===== src/rtl/wb_rom_loader_if.sv =====
// Wishbone classic bus bundle between the management core (master) and the ROM loader (slave).
interface wb_rom_loader_if;
  logic        wbs_stb_i;
  logic        wbs_cyc_i;
  logic        wbs_we_i;
  logic [3:0]  wbs_sel_i;
  logic [31:0] wbs_dat_i;
  logic [31:0] wbs_adr_i;
  logic        wbs_ack_o;
  logic [31:0] wbs_dat_o;

  modport master (
    output wbs_stb_i, wbs_cyc_i, wbs_we_i, wbs_sel_i, wbs_dat_i, wbs_adr_i,
    input  wbs_ack_o, wbs_dat_o
  );

  modport slave (
    input  wbs_stb_i, wbs_cyc_i, wbs_we_i, wbs_sel_i, wbs_dat_i, wbs_adr_i,
    output wbs_ack_o, wbs_dat_o
  );
endinterface


===== src/rtl/wb_rom_loader.sv =====
// Wishbone register window that buffers ROM words in a FIFO and drains them to the SoC ROM port.
// Optional: define ROM_LOADER_CHECKSUM_EN for a 16-bit running sum of drained words at 0x10.
module wb_rom_loader #(
  parameter logic [31:0] BASE_ADDR  = 32'h3000_0000,
  parameter int unsigned FIFO_DEPTH = 4,
  parameter int unsigned ADDR_W     = 15,
  parameter int unsigned DATA_W     = 16
) (
  input  logic              wb_clk_i,
  input  logic              wb_rst_i,
  wb_rom_loader_if.slave    wbs,
  output logic              rom_valid_o,
  input  logic              rom_ready_i,
  output logic [ADDR_W-1:0] rom_addr_o,
  output logic [DATA_W-1:0] rom_data_o,
  output logic              soc_rst_o,
  output logic              busy_o
);
  localparam int unsigned PtrW = (FIFO_DEPTH > 1) ? $clog2(FIFO_DEPTH) : 1;
  localparam int unsigned CntW = $clog2(FIFO_DEPTH + 1);
  localparam int unsigned EntW = ADDR_W + DATA_W;

  typedef enum logic [1:0] {StIdle, StSend, StFlush} state_e;

  state_e            state_q, state_d;
  logic              ack_q;
  logic [31:0]       dat_q, rdata;
  logic              soc_rst_q, drain_en_q, flush_q, wrap_q;
  logic [ADDR_W-1:0] addr_q;
  logic [EntW-1:0]   mem_q [FIFO_DEPTH];
  logic [PtrW-1:0]   wr_ptr_q, rd_ptr_q, load_ptr;
  logic [CntW-1:0]   count_q;
  logic              valid_q;
  logic [ADDR_W-1:0] rom_addr_q;
  logic [DATA_W-1:0] rom_data_q;
  logic              load, pop, clr;
`ifdef ROM_LOADER_CHECKSUM_EN
  logic [15:0]       csum_q;
`endif

  logic       hit, full, stall, acc, wr, push;
  logic       wr_ctrl, wr_addr, wr_data, wr_stat;
  logic [5:0] offset;

  assign offset  = wbs.wbs_adr_i[7:2];
  assign hit     = wbs.wbs_stb_i & wbs.wbs_cyc_i & (wbs.wbs_adr_i[31:8] == BASE_ADDR[31:8]);
  assign full    = (count_q == CntW'(FIFO_DEPTH));
  // A full FIFO stalls DATA writes, unless a flush is pending (that push is dropped anyway).
  assign stall   = wbs.wbs_we_i & (offset == 6'h02) & full & ~flush_q;
  assign acc     = hit & ~ack_q & ~stall;
  assign wr      = acc & wbs.wbs_we_i;
  assign wr_ctrl = wr & (offset == 6'h00);
  assign wr_addr = wr & (offset == 6'h01);
  assign wr_data = wr & (offset == 6'h02);
  assign wr_stat = wr & (offset == 6'h03);
  assign push    = wr_data & ~flush_q;

  assign wbs.wbs_ack_o = ack_q;
  assign wbs.wbs_dat_o = dat_q;
  assign rom_valid_o   = valid_q;
  assign rom_addr_o    = rom_addr_q;
  assign rom_data_o    = rom_data_q;
  assign soc_rst_o     = soc_rst_q;
  assign busy_o        = (count_q != '0) | valid_q;

  logic unused_bits;
  assign unused_bits = ^{wbs.wbs_sel_i, wbs.wbs_adr_i[1:0], wbs.wbs_dat_i[31:DATA_W]};

  always_comb begin
    rdata = '0;
    case (offset)
      6'h00:   rdata = {30'b0, drain_en_q, soc_rst_q};
      6'h01:   rdata = 32'(addr_q);
      6'h03:   rdata = {22'b0, full, wrap_q, 4'(count_q), 3'b0, busy_o};
`ifdef ROM_LOADER_CHECKSUM_EN
      6'h04:   rdata = {16'b0, csum_q};
`endif
      default: rdata = '0;
    endcase
  end

  always_ff @(posedge wb_clk_i) begin
    if (wb_rst_i) begin
      ack_q      <= 1'b0;
      dat_q      <= '0;
      soc_rst_q  <= 1'b1;
      drain_en_q <= 1'b0;
      flush_q    <= 1'b0;
      wrap_q     <= 1'b0;
      addr_q     <= '0;
    end else begin
      ack_q <= acc;
      dat_q <= (acc & ~wbs.wbs_we_i) ? rdata : '0;
      if (wr_ctrl) begin
        soc_rst_q  <= wbs.wbs_dat_i[0];
        drain_en_q <= wbs.wbs_dat_i[1];
      end
      if (wr_ctrl & wbs.wbs_dat_i[2]) flush_q <= 1'b1;
      else if (clr)                   flush_q <= 1'b0;
      if (wr_addr)      addr_q <= wbs.wbs_dat_i[ADDR_W-1:0];
      else if (wr_data) addr_q <= addr_q + ADDR_W'(1);
      if (wr_data & (&addr_q))              wrap_q <= 1'b1;
      else if (wr_stat & wbs.wbs_dat_i[8]) wrap_q <= 1'b0;
    end
  end

  always_ff @(posedge wb_clk_i) begin
    if (push) mem_q[wr_ptr_q] <= {addr_q, wbs.wbs_dat_i[DATA_W-1:0]};
  end

  always_ff @(posedge wb_clk_i) begin
    if (wb_rst_i) state_q <= StIdle;
    else          state_q <= state_d;
  end

  always_comb begin
    state_d = state_q;
    case (state_q)
      StIdle: if (!flush_q && drain_en_q && count_q != '0) state_d = StSend;
      StSend: begin
        if (rom_ready_i) begin
          if (!flush_q && drain_en_q && count_q > CntW'(1)) state_d = StSend;
          else                                              state_d = StIdle;
        end else if (flush_q) begin
          state_d = StFlush;
        end
      end
      StFlush: if (rom_ready_i) state_d = StIdle;
      default: state_d = StIdle;
    endcase
  end

  always_comb begin
    load     = 1'b0;
    pop      = 1'b0;
    clr      = 1'b0;
    load_ptr = rd_ptr_q;
    case (state_q)
      StIdle: begin
        load = !flush_q && drain_en_q && count_q != '0;
        clr  = flush_q;
      end
      StSend: begin
        pop      = rom_ready_i;
        load     = rom_ready_i && !flush_q && drain_en_q && count_q > CntW'(1);
        clr      = rom_ready_i && flush_q;
        load_ptr = rd_ptr_q + PtrW'(1);
      end
      StFlush: begin
        pop = rom_ready_i;
        clr = rom_ready_i;
      end
      default: ;
    endcase
  end

  always_ff @(posedge wb_clk_i) begin
    if (wb_rst_i) begin
      wr_ptr_q   <= '0;
      rd_ptr_q   <= '0;
      count_q    <= '0;
      valid_q    <= 1'b0;
      rom_addr_q <= '0;
      rom_data_q <= '0;
    end else begin
      if (clr) begin
        wr_ptr_q <= '0;
        rd_ptr_q <= '0;
        count_q  <= '0;
      end else begin
        if (push) wr_ptr_q <= wr_ptr_q + PtrW'(1);
        if (pop)  rd_ptr_q <= rd_ptr_q + PtrW'(1);
        count_q <= count_q + CntW'(push) - CntW'(pop);
      end
      if (load) begin
        {rom_addr_q, rom_data_q} <= mem_q[load_ptr];
        valid_q                  <= 1'b1;
      end else if (pop) begin
        valid_q <= 1'b0;
      end
    end
  end

`ifdef ROM_LOADER_CHECKSUM_EN
  always_ff @(posedge wb_clk_i) begin
    if (wb_rst_i)                     csum_q <= '0;
    else if (wr & (offset == 6'h04))  csum_q <= '0;
    else if (valid_q & rom_ready_i)   csum_q <= csum_q + 16'(rom_data_q);
  end
`endif
endmodule


===== src/flat_wrapper.sv =====
// flat-port wrapper written by rule: the top's interface ports become plain ports
module wb_rom_loader_flat 
#(
  parameter logic [31:0] BASE_ADDR  = 32'h3000_0000,
  parameter int unsigned FIFO_DEPTH = 4,
  parameter int unsigned ADDR_W     = 15,
  parameter int unsigned DATA_W     = 16
)
  (wb_clk_i, wb_rst_i, rom_valid_o, rom_ready_i, rom_addr_o, rom_data_o, soc_rst_o, busy_o, wbs_wbs_stb_i, wbs_wbs_cyc_i, wbs_wbs_we_i, wbs_wbs_sel_i, wbs_wbs_dat_i, wbs_wbs_adr_i, wbs_wbs_ack_o, wbs_wbs_dat_o);
  wb_rom_loader_if wbs_i ();
  input  logic wb_clk_i;
  input  logic wb_rst_i;
  output logic rom_valid_o;
  input  logic rom_ready_i;
  output logic [ADDR_W-1:0] rom_addr_o;
  output logic [DATA_W-1:0] rom_data_o;
  output logic soc_rst_o;
  output logic busy_o;
  input wire logic [$bits(wbs_i.wbs_stb_i)-1:0] wbs_wbs_stb_i;
  input wire logic [$bits(wbs_i.wbs_cyc_i)-1:0] wbs_wbs_cyc_i;
  input wire logic [$bits(wbs_i.wbs_we_i)-1:0] wbs_wbs_we_i;
  input wire logic [$bits(wbs_i.wbs_sel_i)-1:0] wbs_wbs_sel_i;
  input wire logic [$bits(wbs_i.wbs_dat_i)-1:0] wbs_wbs_dat_i;
  input wire logic [$bits(wbs_i.wbs_adr_i)-1:0] wbs_wbs_adr_i;
  output wire logic [$bits(wbs_i.wbs_ack_o)-1:0] wbs_wbs_ack_o;
  output wire logic [$bits(wbs_i.wbs_dat_o)-1:0] wbs_wbs_dat_o;
  assign wbs_i.wbs_stb_i = wbs_wbs_stb_i;
  assign wbs_i.wbs_cyc_i = wbs_wbs_cyc_i;
  assign wbs_i.wbs_we_i = wbs_wbs_we_i;
  assign wbs_i.wbs_sel_i = wbs_wbs_sel_i;
  assign wbs_i.wbs_dat_i = wbs_wbs_dat_i;
  assign wbs_i.wbs_adr_i = wbs_wbs_adr_i;
  assign wbs_wbs_ack_o = wbs_i.wbs_ack_o;
  assign wbs_wbs_dat_o = wbs_i.wbs_dat_o;
  wb_rom_loader #(.BASE_ADDR(BASE_ADDR), .FIFO_DEPTH(FIFO_DEPTH), .ADDR_W(ADDR_W), .DATA_W(DATA_W)) u_core (.wb_clk_i(wb_clk_i), .wb_rst_i(wb_rst_i), .wbs(wbs_i), .rom_valid_o(rom_valid_o), .rom_ready_i(rom_ready_i), .rom_addr_o(rom_addr_o), .rom_data_o(rom_data_o), .soc_rst_o(soc_rst_o), .busy_o(busy_o));
endmodule

===== config.mk =====
export PLATFORM = asap7
export DESIGN_NAME = wb_rom_loader_flat
export DESIGN_NICKNAME = d
export VERILOG_FILES = /design/src/rtl/wb_rom_loader_if.sv /design/src/rtl/wb_rom_loader.sv /design/src/flat_wrapper.sv
export SDC_FILE = /design/constraint.sdc
export NUM_CORES = 1
export LEC_CHECK = 0
export ABC_AREA = 0
export ABC_CLOCK_PERIOD_IN_PS = 350
export BUFFER_PORTS_ARGS = -buffer_cell BUFx2_ASAP7_75t_R
export CELL_PAD_IN_SITES_DETAIL_PLACEMENT = 1
export CELL_PAD_IN_SITES_GLOBAL_PLACEMENT = 1
export CORE_MARGIN = 1
export CORE_UTILIZATION = 35
export CORNER = BC
export CTS_CLUSTER_SIZE = 40
export DETAILED_ROUTE_END_ITERATION = 10
export MAX_ROUTING_LAYER = M5
export PLACE_DENSITY_LB_ADDON = 0.1
export SLEW_MARGIN = 20
export SYNTH_ARGS = -nofsm -noshare
export SYNTH_HDL_FRONTEND = slang
export SYNTH_SLANG_ARGS = --single-unit

===== constraint.sdc =====
# times in ps, capacitances in fF
create_clock -name wb_clk_i -period 350 [get_ports wb_clk_i]
set_input_delay 87.5 -clock wb_clk_i [delete_from_list [all_inputs] [get_ports wb_clk_i]]
set_output_delay 87.5 -clock wb_clk_i [all_outputs]
set_load 2 [all_outputs]

==> results of run 1 <==
-- report_power, final --
part / switching (mW) / leakage [nW] / internal, mW
clock: 0.336 / 5.81 / 0.465
combinational: 0.0216 / 74.0 / 0.0131
sequential: 0.00000000222 / 27.8 / 0.858
total: 0.358 / 108 / 1.34
-- worst register-to-register path, delay by kind of cell (launching register included) --
kind | cells | stage delay, ps
buffers and inverters | 2 | 55
and+or+nand+nor | 2 | 70
AOI/OAI and AO/OA | 3 | 93
DFF | 1 | 50
-- cells by family (layout without fill, tap and decap cells) --
group / count (synthesis) / in the layout / synth area share
other cells: 1 / 17 / 0.0003098
simple gates: 330 / 330 / 0.2196
flops: 200 / 200 / 0.4131
compound gates: 318 / 318 / 0.2590
buf+inv: 174 / 245 / 0.09295
xor+xnor: 12 / 12 / 0.01363
fa+ha+maj: 1 / 1 / 0.001446
-- cells in the mapped netlist, types with 2 or more instances --
library cell  instances  area share
OR3x1                12      0.0074
AND4x1                3      0.0022
BUFx12f              12       0.022
NOR3x1                4      0.0045
AND2x2               32       0.020
OA21x2              113       0.082
AOI211x1             32       0.040
AOI21x1              76       0.063
AO32x1               15       0.012
OAI22x1               5      0.0052
BUFx3                10      0.0062
OR5x1                 8      0.0066
XNOR2x2              10       0.011
AND5x1                2      0.0017
OA211x2              33       0.027
BUFx2                70       0.036
AND2x4               16       0.017
INVx1                78       0.024
BUFx6f                4      0.0041
OR2x2                 4      0.0025
OR4x1                21       0.015
AO21x1               39       0.024
XOR2x2                2      0.0023
NOR2x1               16      0.0099
NAND2x1             134       0.083
DFFHQNx1            200        0.41
AND3x1               76       0.047
-- metrics by stage --
stage	instances	total power, mW	hold slack, ps	cell area (um2)	utilization
3_3_place_gp	1240	0.9241	39.23	147.5	0.3685
5_1_grt	1271	1.732	34.56	153.6	0.3838
6_report	1271	1.694	38.32	153.6	0.3838
3_5_place_dp	1240	0.9242	38.04	147.5	0.3685
4_1_cts	1271	1.708	35.71	153.6	0.3838
2_1_floorplan	1052	0.9065	35.72	141.9	-
-- path summary, 6_finish.rpt --
path / start / endpoint / slack [ps] / depth (start not counted)
worst max-delay path: u_core.count_q[1]$_SDFF_PP0_ / busy_o / 79 / 3
worst min-delay path: wb_rst_i / u_core.state_q[0]$_SDFFE_PP0P_ / 38 / 2
worst max register to register: u_core.state_q[1]$_SDFFE_PP0P_ / u_core.rom_data_o[8]$_SDFFE_PP0P_ / 80 / 7
worst min register to register: u_core.wrap_q$_SDFFE_PP0P_ / u_core.wbs.wbs_dat_o[8]$_SDFF_PP0_ / 39 / 1
-- routing by layer --
metal | track usage | part of all wire | vias up
M1 | - | - | 3667
M6 | - | 0 | 0
M2 | 0.2015 | 0.46 | 5192
M5 | 0.01698 | 0.021 | 0
M3 | 0.1626 | 0.47 | 261
M4 | 0.02114 | 0.042 | 72
M7 | - | 0 | -
-- cell usage in the layout, fill, tap and decap left out, types with 3 or more instances in the layout --
cell type  netlist  layout
NOR2x1          16      16
AND3x1          76      76
NAND2x1        134     133
AO32x1          15      15
OA21x2         113     113
INVx5            0       4
AOI21x1         76      76
OA211x2         33      33
BUFx24           0       3
BUFx2           70     103
BUFx3           10      26
BUFx10           0      16
OR4x1           21      20
INVx1           78      78
BUFx12           0       3
AO21x1          39      39
BUFx6f           4       9
TIELOx1          1      17
AND4x1           3       3
NOR3x1           4       4
AOI211x1        32      32
OAI22x1          5       5
AND2x2          32      32
DFFHQNx1       200     200
XNOR2x2         10      10
AND2x4          16      16
OR5x1            8       8
OR3x1           12      12
OR2x2            4       4
-- sequential cells by signal, summed over array words and instances, names as in the netlist --
name,cells
u_core.count_q,3
u_core.wr_ptr_q,2
u_core.rom_valid_o,1
u_core.mem_q,124
u_core.soc_rst_o,1
u_core.wbs.wbs_dat_o,15
u_core.addr_q,15
u_core.state_q,2
u_core.rd_ptr_q,2
u_core.rom_data_o,16
u_core.flush_q,1
u_core.wbs.wbs_ack_o,1
u_core.rom_addr_o,15
u_core.drain_en_q,1
u_core.wrap_q,1
-- cell type report --
cell class | instances | area, um2 | area share
tie | 17 | 0.7436 | 0.004840
inverter | 78 | 3.412 | 0.02221
clock inverter | 5 | 0.4811 | 0.003132
clock buffer | 26 | 5.642 | 0.03673
sequential | 200 | 58.32 | 0.3796
multi-input combinational | 661 | 69.77 | 0.4541
tap | 148 | 4.316 | 0.02809
timing repair buffer | 136 | 10.95 | 0.07127
==> run metrics, run 1 <==
M3 wire length 1548 um; Post-Synthesis Cells 1,036; worst hold path class input port to register; ys async rst share 0; DRT Pass-1 Iters 3; post-cts gate resize count 0; Mapped Area between 100 and 150 um2; crit path cell chain AND3x1 > NAND2x1 > BUFx2; CTS tree done; number of synthesized register bits 200; Max Cap Viol 0; Buf+Inv Stages, Crit Path 1; port bufs a little over 100; status complete, no violations; ANT nets after route 0; Initial DRC Count about 160; Ports between 100 and 150; ys flop type DFFHQNx1; CP required between 200 and 300 ps; GRT Total Usage 0.1075; share of layout cells above drive strength 1 0.3402; Syn Area/Cell approximately 0.14 um2; fmax approximately 3700 MHz; Die X roughly 22 um; CTS clk-pin slew, worst paths about 15 ps; PwrDens around 11,000 nW/um2; Num CTS Buffers 17; CTS Buffer Depth 2; post-route setup slack around 80 ps; DRC 0; RSZ-0062 raised after global routing no; nets about 1,200; wire per inst about 2.6 um; Worst Tran Pin Value approximately 180 ps; WP data arrival between 150 and 200 ps; fin crit share 0.7749; Max stage delay on crit path between 50 and 60 ps; Post-CTS Hold Buffers 0; H-tree Lvls 4; via/cell ratio slightly above 7; Slew headroom 0.4516; Yosys cell types 36; Leakage 107.7 nW; CP max-delay cell DFFHQNx1; diodes inserted 0; area of the die 487.7 um2; DR WL M4 around 140 um; part of the Yosys area used for sequential elements 0.4131; fill count around 2,300; clock latency on the worst-skew pair about 65 ps; # setup viols final 0; vias in the first global route slightly below 9,000; largest net degree at the start of global routing 63; CP top delay family flip-flops; CP Launch Type register; Vias around 9,200; area delta synth->final 8.819%; die height ~22 um; gpl congestion a little under 0.6; routed length on M2 approximately 1500 um; DPL Wire Length ~2200 um; drt total wl 3263 um; Max rail drop VDD about 0.0047 V; Final Hold Viols 0; global route total overflow 0; WS Path Type register to output pin; row count 74; clock root buffer BUFx4; Starting Density 0.3527; Setup Skew approximately 5 ps; fin. max-slew vios 0; clock sink count 200; area of the core 400.3 um2; critical path fanouts, max 7; postcts setup bufs 0; Ys Warns 1; pre-CTS setup slack around 16 ps; crit end category output pin; Tmin final roughly 270 ps; first-pass GRT wire length around 5000 um; total negative slack 0 ps
(Power assumes the default switching activity.)
==> run 2, diff against run 1 <==
--- a/config.mk
+++ b/config.mk
@@ -6,7 +6,7 @@
 export NUM_CORES = 1
 export LEC_CHECK = 0
 export ABC_AREA = 0
-export ABC_CLOCK_PERIOD_IN_PS = 350
+export ABC_CLOCK_PERIOD_IN_PS = 235
 export BUFFER_PORTS_ARGS = -buffer_cell BUFx2_ASAP7_75t_R
 export CELL_PAD_IN_SITES_DETAIL_PLACEMENT = 1
 export CELL_PAD_IN_SITES_GLOBAL_PLACEMENT = 1
==> constraint.sdc (replaced) <==
# times in ps, capacitances in fF
create_clock -name wb_clk_i -period 235 [get_ports wb_clk_i]
set_input_delay 58.75 -clock wb_clk_i [delete_from_list [all_inputs] [get_ports wb_clk_i]]
set_output_delay 58.75 -clock wb_clk_i [all_outputs]
set_load 2 [all_outputs]
==> run 2 against run 1 <==
Via count grew 3.6%. First-iteration DRC count fell by 28%. Combinational power rose by 63%. Total power grew 42%. Worst setup slack worse by 77 ps. Sequential power grew 49%. Critical path depth rose by 1. Routed wire length increased by 0.31%. Largest power group unchanged.
==> run metrics, run 2 (synthesized netlist as in run 1, its figures left out) <==
port bufs 101 (unchanged); drt total wl 3273 um (was 3263 um); CTS clk-pin slew, worst paths 16 ps (was 15 ps); crit end category output pin (unchanged); CP Launch Point u_core.count_q[1]$_SDFF_PP0_ (unchanged); PwrDens 14,380 nW/um2 (was 11,030 nW/um2); nets 1,249 (was 1,186); Total Power 2.403 mW (was 1.694 mW); register area 58.33 um2 (was 58.32 um2); largest net degree at the start of global routing 37 (was 63); DRT Pass-1 Iters 4 (was 3); vias in the first global route 9,136 (was 8,877); DRC 0 (unchanged); Max Cap Viol 0 (unchanged); largest reg by FF count u_core.mem_q (unchanged); clock latency on the worst-skew pair 67 ps (was 65 ps); share of layout cells above drive strength 1 0.4600 (was 0.3402); Leakage 128.3 nW (was 107.7 nW); row count 74 (unchanged); clock root buffer BUFx4 (unchanged); Ports 141 (unchanged); R2R Path Start u_core.count_q[2]$_SDFF_PP0_ (was u_core.state_q[1]$_SDFFE_PP0P_); area of the core 400.3 um2 (unchanged); Setup Skew 5.405 ps (was 5.087 ps); Sw Share 0.2380 (was 0.2112); gpl congestion 0.6000 (was 0.5831); area delta synth->final 18.38% (was 8.819%); Tmin final approximately 230 ps; CTS tree done (unchanged); Slew headroom 0.7664 (was 0.4516); die height 22.08 um (unchanged); # setup viols final 0 (unchanged); Vias 9,523 (was 9,192); commonest non-fill, non-tap cell in the layout DFFHQNx1 (unchanged); status complete, no violations (unchanged); Flop pwr share 0.532 (was 0.506); Num CTS Buffers 17 (unchanged); Post-CTS Hold Buffers 0 (unchanged); GRT Total Usage 0.1082 (was 0.1075); Clk pwr share 0.445 (was 0.473); Worst Tran Pin Value 74.75 ps (was 175.5 ps); area of the die 487.7 um2 (unchanged); clock sink count 200 (unchanged); fmax roughly 4300 MHz; Comb pwr share 0.024 (was 0.021); Final Hold Viols 0 (unchanged); CP required 176 ps (was 263 ps); Starting Density 0.3527 (unchanged); fin. max-slew vios 0 (unchanged); first-pass GRT wire length 4996 um (was 4969 um); multi-input logic area 76.05 um2 (was 69.77 um2); Hold Crit Start wbs_wbs_dat_i[4] (was wb_rst_i); worst hold path class input port to register (unchanged); DPL Wire Length 2376 um (was 2200 um); fin crit share 0.9945; Initial DRC Count 116 (was 162); global route total overflow 0 (unchanged); H-tree Lvls 4 (unchanged); CP Launch Type register (unchanged); internal power 1.831 mW (was 1.336 mW); CTS Buffer Depth 2 (unchanged); Worst Hold Margin 12.45 ps (was 38.32 ps); Die X 22.08 um (unchanged); WP data arrival 175 ps (was 184 ps); Max rail drop VDD 0.004766 V (was 0.004706 V); critical path fanouts, max 3 (was 7); commonest non-fill, non-tap cells in the layout DFFHQNx1, OA21x2, BUFx2, NAND2x2, INVx1 (was DFFHQNx1, NAND2x1, OA21x2, BUFx2, INVx1); RSZ-0062 raised after global routing yes (was no); WS Path Type register to output pin (unchanged); max FFs per register 124 (unchanged); ANT nets after route 0 (unchanged); diodes inserted 0 (unchanged); via/cell ratio 7.133 (was 7.232); wire per inst 2.452 um (was 2.567 um); P_sw 0.5719 mW (was 0.3577 mW); fill count 2,393 (was 2,329)
run 2: area by class of cell:
| type | count | share of cell area |
|---|---|---|
| multi-input combinational | 661 | 0.4550 |
| sequential | 200 | 0.3490 |
| timing repair buffer | 199 | 0.1096 |
| tap | 148 | 0.02582 |
| clock buffer | 19 | 0.02416 |
| inverter | 78 | 0.02041 |
| clock inverter | 13 | 0.01152 |
| tie | 17 | 0.004449 |
run 2: layer usage:
metal	global-route usage	vias up	wire length, um
M1	-	3792	-
M2	0.1920	5333	1411
M3	0.1683	315	1609
M4	0.02490	83	176
M5	0.01947	0	76
M6	-	0	0
M7	-	-	0
run 2: power by group through the flow:
stage | registers, mW | logic, mW | clock network [mW]
global placement | 1.32 | 0.0570 | 0
CTS | 1.28 | 0.0572 | 1.09
floorplan | 1.32 | 0.0261 | 0
finish | 1.28 | 0.0566 | 1.07
detailed placement | 1.32 | 0.0571 | 0
global route | 1.28 | 0.0598 | 1.12
run 2: final timing paths:
| path | end | slack [ps] | depth (start not counted) |
|---|---|---|---|
| setup / recovery | busy_o | 1 | 4 |
| hold / removal | u_core.mem_q[0][4]$_DFFE_PP_ | 12 | 2 |
| setup reg to reg | u_core.count_q[2]$_SDFF_PP0_ | 3 | 9 |
| hold reg to reg | u_core.wbs.wbs_dat_o[8]$_SDFF_PP0_ | 39 | 1 |
run 2: timing repair:
item / CTS / global route
endpoints found under the hold margin: 0 / 0
gates resized for setup: 6 / 4
setup buffers: 3 / 3
pin swaps: 3 / 6
endpoints found under the setup margin: 2 / 52
run 2: stage by stage:
step | cells | TNS (ps) | instance area [um2] | setup WS [ps] | util
after floorplan | 1052 | -2341 | 148.0 | -53.91 | -
after detailed placement | 1297 | -6679 | 160.0 | -47.16 | 0.3997
after global routing | 1335 | -13.73 | 167.1 | -5.912 | 0.4175
after CTS | 1332 | -1.234 | 166.5 | -1.234 | 0.4160
after global placement | 1297 | -6593 | 160.0 | -46.34 | 0.3997
final | 1335 | 0 | 167.1 | 1.284 | 0.4175
run 2: critical path, cell delays in order, from the launching register on:
cell	delay [ps]
DFFHQNx2	46
BUFx6f	16
AND3x4	20
NAND2x2	10
BUFx6f	14
==> run 3, diff against run 2 <==
==> constraint.sdc (replaced) <==
# times in ps, capacitances in fF
create_clock -name wb_clk_i -period 235 [get_ports wb_clk_i]
set_input_delay 23.5 -clock wb_clk_i [delete_from_list [all_inputs] [get_ports wb_clk_i]]
set_output_delay 23.5 -clock wb_clk_i [all_outputs]
set_load 2 [all_outputs]
==> run 3 against run 2 <==
Clock power up 24%. Sequential share of layout area grew 0.38 points. Cell area decreased by 1.0%. Utilization fell by 0.44 points. Non-clock buffer count up 48. Die area unchanged. Worst setup slack gained 5.4 ps. Global-route usage up 0.25 points. Highest routed layer unchanged.
==> run metrics, run 3 (synthesized netlist as in run 1, its figures left out) <==
PwrDens 16,180 nW/um2 (was 14,380 nW/um2); WS Path Type register to register (was register to output pin); WP data arrival 285 ps (was 175 ps); Leakage 123.0 nW (was 128.3 nW); R2R Path Start u_core.count_q[2]$_SDFF_PP0_ (unchanged); crit path cell chain AND2x2 > OR4x1 > AO21x1 > OR4x2 > BUFx3 > BUFx6f > NAND2x1 > OA211x2 (was BUFx6f > AND3x4 > NAND2x2 > BUFx6f); Placed Instance Area 153.4 um2 (was 160.0 um2); wire per inst 2.444 um (was 2.452 um); CP top delay family simple AND/OR/NAND/NOR gates (was flip-flops); largest net degree at the start of global routing 36 (was 37); critical path fanouts, max 9 (was 3); register area 58.35 um2 (was 58.33 um2); Total Power 2.676 mW (was 2.403 mW); crit end category register (was output pin); sink of the worst hold path u_core.addr_q[8]$_SDFFE_PP0P_ (was u_core.mem_q[0][4]$_DFFE_PP_); clock root buffer BUFx4 (unchanged); Placed Cells 1,290 (was 1,297); Worst Tran Pin Value 75.64 ps (was 74.75 ps); Reg2Reg Depth 8 (was 9); area of the core 400.3 um2 (unchanged); Num CTS Buffers 17 (unchanged); DR WL M4 147 um (was 176 um); Final Non-Filler Cells 1,383 (was 1,335); post-route setup slack 6.670 ps (was 1.284 ps); nets 1,297 (was 1,249); Setup Skew 4.536 ps (was 5.405 ps); die height 22.08 um (unchanged); commonest non-fill, non-tap cell in the layout DFFHQNx1 (unchanged); Tmin final 228.3 ps (was 233.7 ps); Max stage delay on crit path 46 ps (about the same); pre-CTS setup slack -15.27 ps (was -47.16 ps); Max rail drop VDD 0.005803 V (was 0.004766 V); drt total wl 3380 um (was 3273 um); DRC 0 (unchanged); row count 74 (unchanged); fin. max-slew vios 0 (unchanged); largest reg by FF count u_core.mem_q (unchanged); internal power 2.120 mW (was 1.831 mW); Initial DRC Count 132 (was 116); Die X 22.08 um (unchanged); global route total overflow 0 (unchanged); ANT nets after route 0 (unchanged); Comb pwr share 0.027 (was 0.024); WHS Path Cells 4 (was 2); status complete, no violations (unchanged); CTS tree done (unchanged); clock sink count 200 (unchanged); # setup viols final 0 (unchanged); RSZ-0062 raised after global routing yes (unchanged); diodes inserted 0 (unchanged); Clk pwr share 0.496 (was 0.445); multi-input logic area 69.90 um2 (was 76.05 um2); share of layout cells above drive strength 1 0.4040 (was 0.4600); Starting Density 0.3527 (unchanged); P_sw 0.5558 mW (was 0.5719 mW); clock latency on the worst-skew pair 66 ps (was 67 ps); fin crit share 0.9716 (was 0.9945); Final Hold Viols 0 (unchanged); Vias 9,646 (was 9,523); gpl congestion 0.5987 (was 0.6000); first-pass GRT wire length 5121 um (was 4996 um); Buf+Inv Stages, Crit Path 2 (unchanged); worst hold path class input port to register (unchanged); reg-to-reg slack, setup 7 ps (was 3 ps); Slew headroom 0.7636 (was 0.7664); DPL Wire Length 2373 um (was 2376 um); Worst Hold Margin 2.989 ps (was 12.45 ps); GRT Total Usage 0.1107 (was 0.1082); routed length on M2 1544 um (was 1411 um); vias in the first global route 9,305 (was 9,136); H-tree Lvls 4 (unchanged); CTS clk-pin slew, worst paths 15 ps (was 16 ps); M3 wire length 1609 um (unchanged); DRT Pass-1 Iters 4 (unchanged); fmax 4380 MHz (was 4279 MHz); Flop pwr share 0.478 (was 0.532); R2R Path End u_core.rom_addr_o[10]$_SDFFE_PP0P_ (was u_core.count_q[2]$_SDFF_PP0_); design area 165.4 um2 (was 167.1 um2); via/cell ratio 6.975 (was 7.133); port bufs 101 (unchanged); CP required 292 ps (was 176 ps); commonest non-fill, non-tap cells in the layout DFFHQNx1, BUFx2, NAND2x1, OA21x2, INVx1 (was DFFHQNx1, OA21x2, BUFx2, NAND2x2, INVx1); CP max-delay cell DFFHQNx1 (was DFFHQNx2); Ports 141 (unchanged); CTS Buffer Depth 2 (unchanged); Sw Share 0.2077 (was 0.2380); area delta synth->final 17.14% (was 18.38%); max FFs per register 124 (unchanged); CP Launch Type register (unchanged); Max Cap Viol 0 (unchanged); fill count 2,428 (was 2,393); Hold Crit Start wbs_wbs_dat_i[8] (was wbs_wbs_dat_i[4]); area of the die 487.7 um2 (unchanged)
==> run 3: cell count changes in the layout (fill, tap and decap cells not counted), sizes merged <==
cell     previous run  this run
INV                88        83
BUF               218       273
CKINVDC             3         1
==> run 3: power by group through the flow <==
stage / combinational, mW / sequential (mW) / clock (mW)
finish: 0.0720 / 1.28 / 1.33
global route: 0.0761 / 1.28 / 1.38
CTS: 0.0725 / 1.28 / 1.35
detailed placement: 0.0535 / 1.32 / 0
global placement: 0.0532 / 1.32 / 0
floorplan: 0.0261 / 1.32 / 0
==> run 3: worst max-delay path by stage <==
stage | start | end | slack [ps] | cells after the start
after global placement | wbs_wbs_adr_i[14] | u_core.count_q[2]$_SDFF_PP0_ | -15 | 10
after global routing | u_core.count_q[2]$_SDFF_PP0_ | u_core.rom_data_o[5]$_SDFFE_PP0P_ | -0.6 | 7
after floorplan | wbs_wbs_adr_i[5] | u_core.count_q[2]$_SDFF_PP0_ | -22 | 9
final | u_core.count_q[2]$_SDFF_PP0_ | u_core.rom_addr_o[10]$_SDFFE_PP0P_ | 7 | 8
after detailed placement | wbs_wbs_adr_i[14] | u_core.count_q[2]$_SDFF_PP0_ | -15 | 10
after CTS | u_core.count_q[2]$_SDFF_PP0_ | u_core.rom_addr_o[5]$_SDFFE_PP0P_ | 4 | 7
==> run 3: area by class of cell <==
type	instances	area share
sequential	200	0.3528
timing repair buffer	247	0.1294
clock buffer	26	0.03905
tie	17	0.004496
inverter	78	0.02072
tap	148	0.02610
clock inverter	6	0.004761
multi-input combinational	661	0.4226
==> run 3: repair_timing <==
item | in CTS | in global routing
endpoints found under the hold margin | 88 | 0
setup endpoints to repair | 0 | 23
hold buffers | 56 | 0
setup buffers | 0 | 3
gates resized for setup | 0 | 8
==> run 3: worst reg2reg max path, delay by kind of cell, from the launching register on <==
family	cells	stage delay, ps
compound gates	2	35
buf+inv	2	39
flops	1	46
simple gates	4	100
==> run 3: metrics by stage <==
stage | setup TNS (ps) | util
2_1_floorplan | -21.83 | -
3_3_place_gp | -998.9 | 0.3833
3_5_place_dp | -1154 | 0.3833
4_1_cts | 0 | 0.4116
5_1_grt | -2.115 | 0.4132
6_report | 0 | 0.4132
==> run 3: per-layer routing <==
metal | part of all wire | global-route usage | vias up
M7 | 0 | - | -
M6 | 0 | - | 0
M5 | 0.023 | 0.01981 | 0
M4 | 0.043 | 0.02010 | 83
M3 | 0.48 | 0.1703 | 287
M2 | 0.46 | 0.2035 | 5386
M1 | - | - | 3890
